## src/rtl/row_occupancy_tracker.sv

```systemverilog
// Vertical bounding box of a digit from per-row OR results: first/last occupied
// row, occupied-row count and empty flag, published with a one-cycle Done pulse.
module row_occupancy_tracker #(
  parameter int ROWS  = 28,
  parameter int IDX_W = 5,
  parameter int CNT_W = 6
) (
  input  logic             Clock,
  input  logic             Reset,
  input  logic             Frame_Start,
  input  logic             Row_Valid,
  input  logic             Row_Any,
  output logic             Busy,
  output logic             Done,
  output logic             Empty,
  output logic [IDX_W-1:0] Top_Row,
  output logic [IDX_W-1:0] Bottom_Row,
  output logic [CNT_W-1:0] Occ_Count
);

  typedef enum logic [1:0] {
    S_IDLE,
    S_SCAN,
    S_DONE
  } state_t;

  localparam logic [IDX_W-1:0] LAST_ROW = IDX_W'(ROWS - 1);

  state_t           r_state;
  logic [IDX_W-1:0] r_row_idx;
  logic             r_seen;
  logic [IDX_W-1:0] r_work_top;
  logic [IDX_W-1:0] r_work_bot;
  logic [CNT_W-1:0] r_work_cnt;

  logic             w_hit0;
  logic             w_seen_nx;
  logic [IDX_W-1:0] w_top_nx;
  logic [IDX_W-1:0] w_bot_nx;
  logic [CNT_W-1:0] w_cnt_nx;

  // A row arriving together with Frame_Start becomes row 0 of the new frame.
  assign w_hit0 = Row_Valid & Row_Any;

  always_comb begin
    w_seen_nx = r_seen;
    w_top_nx  = r_work_top;
    w_bot_nx  = r_work_bot;
    w_cnt_nx  = r_work_cnt;
    if (Row_Any) begin
      if (!r_seen) begin
        w_top_nx  = r_row_idx;
        w_seen_nx = 1'b1;
      end
      w_bot_nx = r_row_idx;
      w_cnt_nx = r_work_cnt + CNT_W'(1);
    end
  end

  always_ff @(posedge Clock or posedge Reset) begin
    if (Reset) begin
      r_state    <= S_IDLE;
      r_row_idx  <= '0;
      r_seen     <= 1'b0;
      r_work_top <= '0;
      r_work_bot <= '0;
      r_work_cnt <= '0;
      Busy       <= 1'b0;
      Done       <= 1'b0;
      Empty      <= 1'b1;
      Top_Row    <= '0;
      Bottom_Row <= '0;
      Occ_Count  <= '0;
    end else begin
      Done <= 1'b0;
      if (Frame_Start) begin
        // Start (or restart) a scan from any state; published values are untouched.
        r_state    <= S_SCAN;
        Busy       <= 1'b1;
        r_row_idx  <= Row_Valid ? IDX_W'(1) : '0;
        r_seen     <= w_hit0;
        r_work_top <= '0;
        r_work_bot <= '0;
        r_work_cnt <= w_hit0 ? CNT_W'(1) : '0;
      end else begin
        case (r_state)
          S_IDLE: begin
            Busy <= 1'b0;
          end
          S_SCAN: begin
            if (Row_Valid) begin
              r_seen     <= w_seen_nx;
              r_work_top <= w_top_nx;
              r_work_bot <= w_bot_nx;
              r_work_cnt <= w_cnt_nx;
              if (r_row_idx == LAST_ROW) begin
                r_state    <= S_DONE;
                r_row_idx  <= '0;
                Busy       <= 1'b0;
                Done       <= 1'b1;
                Empty      <= ~w_seen_nx;
                Top_Row    <= w_seen_nx ? w_top_nx : '0;
                Bottom_Row <= w_seen_nx ? w_bot_nx : '0;
                Occ_Count  <= w_seen_nx ? w_cnt_nx : '0;
              end else begin
                r_row_idx <= r_row_idx + IDX_W'(1);
              end
            end
          end
          S_DONE: begin
            r_state <= S_IDLE;
            Busy    <= 1'b0;
          end
          default: begin
            r_state <= S_IDLE;
            Busy    <= 1'b0;
          end
        endcase
      end
    end
  end

endmodule

```

## config.mk

```make
export PLATFORM = ihp-sg13g2
export DESIGN_NAME = row_occupancy_tracker
export DESIGN_NICKNAME = d
export VERILOG_FILES = /design/src/rtl/row_occupancy_tracker.sv
export SDC_FILE = /design/constraint.sdc
export NUM_CORES = 1
export LEC_CHECK = 0
export BUFFER_PORTS_ARGS = -buffer_cell sg13g2_buf_2
export CORE_AREA = 17 17 133 136
export DETAILED_ROUTE_END_ITERATION = 10
export DIE_AREA = 0 0 150 153
export GPL_TIMING_DRIVEN = 0
export SETUP_SLACK_MARGIN = 0.4
export SLEW_MARGIN = 25
export SYNTH_ARGS = -nofsm -noshare
export SYNTH_HDL_FRONTEND = slang
export SYNTH_SLANG_ARGS = --single-unit
```

## constraint.sdc

```tcl
create_clock -name Clock -period 1.64 [get_ports Clock]
set_input_delay 0.41 -clock Clock [delete_from_list [all_inputs] [get_ports Clock]]
set_output_delay 0.41 -clock Clock [all_outputs]
set_load 0.02 [all_outputs]
```

## Word level (Yosys, flattened, before mapping)

Cells that the tools add are included.

| storage, ports and cells | value |
|---|---|
| register bits | 43 |
| input bits | 5 |
| output and inout port bits | 19 |
| logic and storage cells | 67 |

| operators by class | value |
|---|---|
| add/subtract/negate cells | 2 |
| eq/ne operators | 5 |
| multiplexer cells | 38 |
| bitwise logic cells | 3 |
| reductions and logical operators | 7 |

Operators with widths:

| kind | count |
|---|---|
| two-way mux 5 bit | 15 |
| two-way mux 6 bit | 5 |
| two-way mux 1 bit | 14 |
| adder 6 x 1 -> 6 bit, second input constant | 1 |
| two-way mux 2 bit | 3 |
| != test 3 bit, second input constant | 2 |
| adder 5 x 1 -> 5 bit, second input constant | 1 |
| equality test 5 bit, second input constant | 1 |
| one-hot mux 2 bit (2 select lines) | 1 |
| AND reduction 2 bit | 2 |
| AND reduction 4 bit | 1 |
| nonzero test 2 bit | 2 |
| AND reduction 3 bit | 1 |
| equality test 2 x 1 -> 1 bit, second input constant | 1 |
| zero test 2 bit | 1 |
| != test 2 bit, second input constant | 1 |
| inverter 1 bit | 2 |
| AND 1 bit | 1 |

## Longest topological paths before layout

Gate-level depths: netlist of the first run.

| depth | value |
|---|---|
| depth after elaboration | 5 |
| gate-level depth with buffers | 6 |
| mapped depth without buffers | 4 |

## Least setup slack after synthesis of the first run

Ideal clock, no wire load.

| path | value |
|---|---|
| path type | in2reg |
| start | in Frame_Start |
| end | reg Occ_Count[1] |
| setup time | 122 ps |
| data arrival time | 1045 ps |
| required time | 1518 ps |
| slack | 473 ps |
| stages on the path | 4 |
| buffers on the path | 2 |
| path through | buf_1 > nor4_2 > buf_4 > mux2_1 |

| between the ends | value |
|---|---|
| longest elaborated chain between the ends | 2 |

Ends and longest elaborated chain:

| what | RTL line | text |
|---|---|---|
| from (decl) | 10 | `input logic Frame_Start,` |
| inverter 1 bit (no source line) | -- |  |
| AND reduction 4 bit (no source line) | -- |  |
| to (signal assigned) | 104 | `Occ_Count <= w_seen_nx ? w_cnt_nx : '0;` |
| to (decl) | 18 | `output logic [CNT_W-1:0] Occ_Count` |

Every way passes these cells.
A chain may end at the register's enable or synchronous reset.

## Worst setup path in the final report of the first run

| path | value |
|---|---|
| start | reg r_row_idx[2] |
| end | reg r_state[1] |

| between the ends | value |
|---|---|
| longest elaborated chain between the ends | 3 |

Ends and longest elaborated chain:

| what | RTL line | text |
|---|---|---|
| from (decl) | 30 | `logic [IDX_W-1:0] r_row_idx;` |
| from (signal assigned) | 80 | `r_row_idx <= Row_Valid ? IDX_W'(1) : '0;` |
| from (signal assigned) | 106 | `r_row_idx <= r_row_idx + IDX_W'(1);` |
| equality test 5 bit | 96 | `if (r_row_idx == LAST_ROW) begin` |
| != test 3 bit (no source line) | -- |  |
| AND reduction 3 bit (no source line) | -- |  |
| to (signal assigned) | 97 | `r_state <= S_DONE;` |
| to (signal assigned) | 111 | `r_state <= S_IDLE;` |
| to (signal assigned) | 115 | `r_state <= S_IDLE;` |
| to (decl) | 29 | `state_t r_state;` |

Every way passes these cells.

==> results.toml, run 1 <==
[die]
die_area_sq_um = 22950
core_area_sq_um = 13120
pin_count = 24
die_h_microns = 153
initial_core_util = 0.2797
tap_cells = 0
die_width_microns = 150
rows = 30

[global_route]
grt_util_all_layers = 0.04266
grt-ovfl-total = 0
grt_first_pass_wirelength_microns = 10930
antenna_found_initial = 0
grt_start_max_net_pins = 9
grt_pass1_vias = 1751

[setup_path]
cpMaxStageDelayCell = "dfrbpq_1"
critPathCaptureType = "flop"
start_kind = "flop"
worstPathMaxFanout = 4
critPathArrivalTime_ns = 1.34
path_class = "flop to flop"
worst_path_most_repeated_cell = "buf_1"
crit_chain = "buf_8 -> buf_16 -> nand2b_2 -> buf_1 -> buf_1 -> buf_1 -> buf_1 -> buf_1 -> buf_2 -> buf_1 -> nor4_1"
required_ns = 1.72
critPathMaxStageDelay_ns = 0.19

[power]
clkPwrFrac = 0.220
switching_power_w = 0.0003473
ir_drop_mv = 2.754
seqPwrFrac = 0.708
power.leakage_nw = 559.4
pwr-share-comb = 0.072
p_int_w = 0.001711
swShare = 0.1687
power.density_nw_per_um2 = 448.5

[yosys]
syn_avg_cell_area_sq_um = 17.55
ys_seq_area_frac = 0.5742
synth_area_leaders = "dfrbpq_1 (57%), a21oi_1 (7.7%), nor2_1 (4.6%)"
synth_cell_types = 27
synth_area_leader_cell = "dfrbpq_1"
netlist_area_sq_um = 3669
synth_seq_cells = 43
yosys_warnings = 1
synthDominantCellAreaShare = 0.5742
syn-instance-count = 209
syn-num-nets = 214

[timing]
holdWs_ns = 0.2923
fin_skew_ns = 0.005784
max_freq_mhz = 794.7
slew_headroom = 0.8466
hold_viol_final = 0
finalCritPeriodShare = 0.7673
finalSetupTns_ns = 0
fin_crit_ns = 1.258
tightest_slew_ns = 0.3846
drv_fanout = 0
drv_slew = 0
finalSetupViolCount = 0
rsz0062_at_grt = "yes"

[detailed_routing]
ant_nets = 0
first_pass_iters = 4
routedWlPerCell_microns = 25.10
via_per_inst = 5.913
totalWireLength_microns = 7178
drc = 0
vias = 1691
drt-initial-drc-count = 71

[clock_tree]
clk_pin_slew_worst_paths_ns = 0.05
cts.path.max_buffers = 2
cts.htree.levels = 3
root_buffer = "buf_4"
cts_tree = "done"
hold_buffers = 0
clock-sinks = 43
cts_buffers = 9
clk_latency_ns = 0.23

[cells_and_area]
antenna_cells = 0
final_cell_mix = "dfrbpq_1 (39), buf_1 (35), buf_2 (28), a21oi_1 (24), nor2_1 (23)"
final_nets = 288
final_common_cell = "dfrbpq_1"
stdcell_area_sq_um = 4590
area_growth_pct = 25.12
layout-drive-gt1-share = 0.2238
finalNonFillerCells = 286

[placed_design]
dpl.cell_count = 250
dpl_cell_area_sq_um = 4008
globalplace.congestion = 0.4523
hpwl_microns = 5010
io_buffers = 22

[run_status]
outcome = "completed"

[worst_hold_path]
holdCritPathClass = "flop to flop"

[run]
cap_violations = 0
==> registers in the layout (all words and copies together) (netlist names), 2 cells and up <==
signal / flops
r_work_cnt: 6
Occ_Count: 6
r_work_top: 5
Bottom_Row: 5
r_work_bot: 5
r_state: 2
r_row_idx: 5
Top_Row: 5
==> power by group through the flow <==
stage / combinational (W) / sequential (W) / clock, W
CTS: 0.000135 / 0.00146 / 0.000460
floorplan: 0.0000709 / 0.00148 / 0
global placement: 0.000113 / 0.00148 / 0
global route: 0.000163 / 0.00146 / 0.000499
detailed placement: 0.000124 / 0.00148 / 0
finish: 0.000149 / 0.00146 / 0.000452
==> path summary, 6_finish.rpt <==
| path | start | end | slack (ns) | cells past startpoint |
|---|---|---|---|---|
| min reg2reg | Occ_Count[5]$_DFFE_PP0P_ | Occ_Count[5]$_DFFE_PP0P_ | 0.29 | 2 |
| max in group asynchronous | Reset | Empty$_DFFE_PP1P_ | 0.51 | 5 |
| min in group asynchronous | Reset | Bottom_Row[4]$_DFFE_PP0P_ | 0.56 | 3 |
| max | r_row_idx[2]$_DFFE_PP0P_ | r_state[1]$_DFFE_PP0P_ | 0.38 | 11 |
| min | Occ_Count[5]$_DFFE_PP0P_ | Occ_Count[5]$_DFFE_PP0P_ | 0.29 | 2 |
| max reg2reg | r_row_idx[2]$_DFFE_PP0P_ | r_state[1]$_DFFE_PP0P_ | 0.38 | 11 |
==> per-layer routing <==
metal | wire length [microns] | global-route usage | vias to the layer above
Metal1 | - | - | 896
Metal2 | 3972 | 0.1054 | 761
Metal3 | 2998 | 0.06729 | 34
Metal4 | 207 | 0.001545 | 0
Metal5 | 0 | 0 | -
==> synth_stat cells <==
cell type  instances
or2_1              1
a21o_1             3
buf_4              2
nand4_1            4
xor2_1             2
xnor2_1            9
nand2b_1          11
buf_2              2
nand3_1            4
nor4_2             1
nand2_1           18
nor2_2             1
mux2_1             4
nor4_1             2
a22oi_1            5
nor2b_1            4
nor2_1            23
o21ai_1           10
buf_1              5
buf_8              1
and4_1             1
nor3_2             1
nand3b_1           1
a21oi_1           31
nor3_1             8
dfrbpq_1          43
inv_1             12
==> cells by family (layout without fill, tap and decap cells) <==
group,after synthesis,in the layout,synth area share
AOI/OAI and AO/OA,49,49,0.1266
xor gates and xnor gates,11,11,0.04352
buffers and inverters,22,99,0.04699
DFF,43,43,0.5742
muxes,4,4,0.01978
and+or+nand+nor,80,80,0.1889
==> critical path: cells and delay by family (launching register included) <==
kind | cells | cell delay (ns)
simple gates | 2 | 0.28
flops | 1 | 0.19
buf+inv | 9 | 0.63
==> cell type report <==
| cell class | count | area [sq um] |
|---|---|---|
| Clock buffer | 9 | 130.6 |
| Sequential cell | 43 | 2114 |
| Inverter | 12 | 67.13 |
| Multi-Input combinational cell | 144 | 1439 |
| Clock inverter | 5 | 27.22 |
| Fill cell | 834 | 8528 |
| Timing Repair Buffer | 63 | 660.4 |
| Buffer | 10 | 152.4 |
==> stage by stage <==
step                total power, W  worst slack (ns)  utilization
floorplan                 0.001552            0.4734            -
global placement          0.001590            0.2977       0.2950
detailed placement        0.001602           -0.1382       0.3055
CTS                       0.002053            0.4087       0.3279
global route              0.002121            0.3360       0.3499
finish                    0.002059            0.3817       0.3499
==> repair_timing <==
action | in CTS | in global routing
pin swaps | 2 | 5
setup buffers | 13 | 9
gates resized for setup | 13 | 26
setup endpoints to repair | 18 | 23
Power figures use the tool's default switching activity.
==> run 2, diff against run 1 <==
==> constraint.sdc (replaced) <==
create_clock -name Clock -period 1.2 [get_ports Clock]
set_input_delay 0.3 -clock Clock [delete_from_list [all_inputs] [get_ports Clock]]
set_output_delay 0.3 -clock Clock [all_outputs]
set_load 0.02 [all_outputs]
==> results.toml, run 2 (same netlist as run 1, synthesis figures left out) <==
[run_status]
outcome = "completed"

[detailed_routing]
metal2_length_microns = 4281
first_pass_iters = 4
vias = 1848
metal3_wirelength_microns = 3402
totalWireLength_microns = 8015
drc = 0
via_per_inst = 5.811
drt-initial-drc-count = 86
routedWlPerCell_microns = 25.20
dr_wl_metal4_microns = 330
ant_nets = 0

[setup_path]
worstPathMaxFanout = 6
setup.worst_path.start = "r_row_idx[2]$_DFFE_PP0P_"
critPathArrivalTime_ns = 1.30
rr_worst_depth = 9
path_class = "flop to flop"
cpMaxStageDelayCell = "dfrbpq_1"
required_ns = 1.31
critPathMaxStageDelay_ns = 0.19
critPathCaptureType = "flop"
crit_chain = "buf_8 -> buf_8 -> nand2b_2 -> nor4_2 -> buf_4 -> buf_16 -> buf_16 -> buf_1 -> a21oi_2"
start_kind = "flop"
r2r_start = "r_row_idx[2]$_DFFE_PP0P_"

[timing]
slew_headroom = 0.8858
tightest_slew_ns = 0.2862
finalSetupViolCount = 0
finalSetupTns_ns = 0
hold_viol_final = 0
rsz0062_at_grt = "yes"
drv_fanout = 0
fin_skew_ns = 0.006991
fin_crit_ns = 1.192
finalCritPeriodShare = 0.9935
drv_slew = 0
max_freq_mhz = 838.8

[die]
die_area_sq_um = 22950
tap_cells = 0
pin_count = 24
die_width_microns = 150
core_area_sq_um = 13120
rows = 30
initial_core_util = 0.2797
die_h_microns = 153

[global_route]
antenna_found_initial = 0
grt-ovfl-total = 0
grt_util_all_layers = 0.04733
grt_pass1_vias = 1920
grt_first_pass_wirelength_microns = 12130
grt_start_max_net_pins = 9

[clock_tree]
cts.htree.levels = 3
cts.path.max_buffers = 2
clk_latency_ns = 0.23
cts_tree = "done"
clock-sinks = 43
cts_buffers = 9
root_buffer = "buf_4"
clk_pin_slew_worst_paths_ns = 0.05

[cells_and_area]
layout-drive-gt1-share = 0.4403
final_cell_mix = "buf_1 (55), buf_8 (29), dfrbpq_2 (27), a21oi_2 (20)"
final_nets = 319
antenna_cells = 0
stdcell_area_sq_um = 5474
reg_top3 = "Occ_Count: 6 flops, r_work_cnt: 6 flops"
area_growth_pct = 49.21
finalNonFillerCells = 318
fill_cells = 790
final_common_cell = "buf_1"

[worst_hold_path]
min_from = "Frame_Start"
holdCritPathClass = "primary input to flop"
holdPathStages = 2

[placed_design]
io_buffers = 22
dpl.cell_count = 250
globalplace.congestion = 0.4597
dpl_cell_area_sq_um = 4070
hpwl_microns = 4989

[power]
power.leakage_nw = 525.0
power.density_nw_per_um2 = 534.3
ir_drop_mv = 4.962

[run]
cap_violations = 0
==> run 2: repair_timing <==
action                     4_1_cts  5_1_grt
pin swaps                       22       25
setup buffers                   41       12
setup endpoints to repair       62       62
hold buffers                     0        0
resized for setup               75       52
==> run 2: final timing paths <==
path,end,slack [ns]
min,r_seen$_DFFE_PP0P_,0.24
max,Bottom_Row[3]$_DFFE_PP0P_,0.008
max in group asynchronous,Bottom_Row[3]$_DFFE_PP0P_,0.47
min in group asynchronous,r_seen$_DFFE_PP0P_,0.47
max reg2reg,Bottom_Row[3]$_DFFE_PP0P_,0.008
min reg2reg,r_work_bot[4]$_DFFE_PP0P_,0.30
==> run 2: worst max-delay path, delay by kind of cell (launching register included) <==
family                 cells  cell delay [ns]
AOI/OAI and AO/OA          1             0.05
and+or+nand+nor            2             0.30
DFF                        1             0.19
buffers and inverters      6             0.53
==> run 2: metal layers <==
metal	share of wire	up-vias	track usage
Metal5	0	-	0
Metal4	0.041	0	0
Metal3	0.42	51	0.07414
Metal2	0.53	833	0.1194
Metal1	-	964	-
==> run 2: cell type report <==
cell class | count | area [sq um] | area share
buffer | 10 | 154.2 | 0.02817
multi-input combinational | 144 | 1626 | 0.2970
timing repair buffer | 94 | 1299 | 0.2373
sequential | 43 | 2156 | 0.3938
clock inverter | 5 | 27.22 | 0.004972
clock buffer | 10 | 137.9 | 0.02519
inverter | 12 | 74.39 | 0.01359
==> run 2: report_power, final <==
group / internal [W] / switching [W]
clock: 0.000298 / 0.000336
sequential: 0.00198 / 0.0000256
combinational: 0.000135 / 0.000147
==> run 2: through the flow <==
step | setup WS (ns) | total power, W | utilization | hold slack (ns)
floorplan | 0.1946 | 0.002127 | - | 0.2780
global placement | -0.03852 | 0.002180 | 0.2997 | 0.2845
detailed placement | -0.5489 | 0.002197 | 0.3102 | 0.2888
CTS | 0.003880 | 0.002900 | 0.3887 | 0.2210
global route | -0.06043 | 0.003026 | 0.4173 | 0.2273
finish | 0.007826 | 0.002925 | 0.4173 | 0.2434
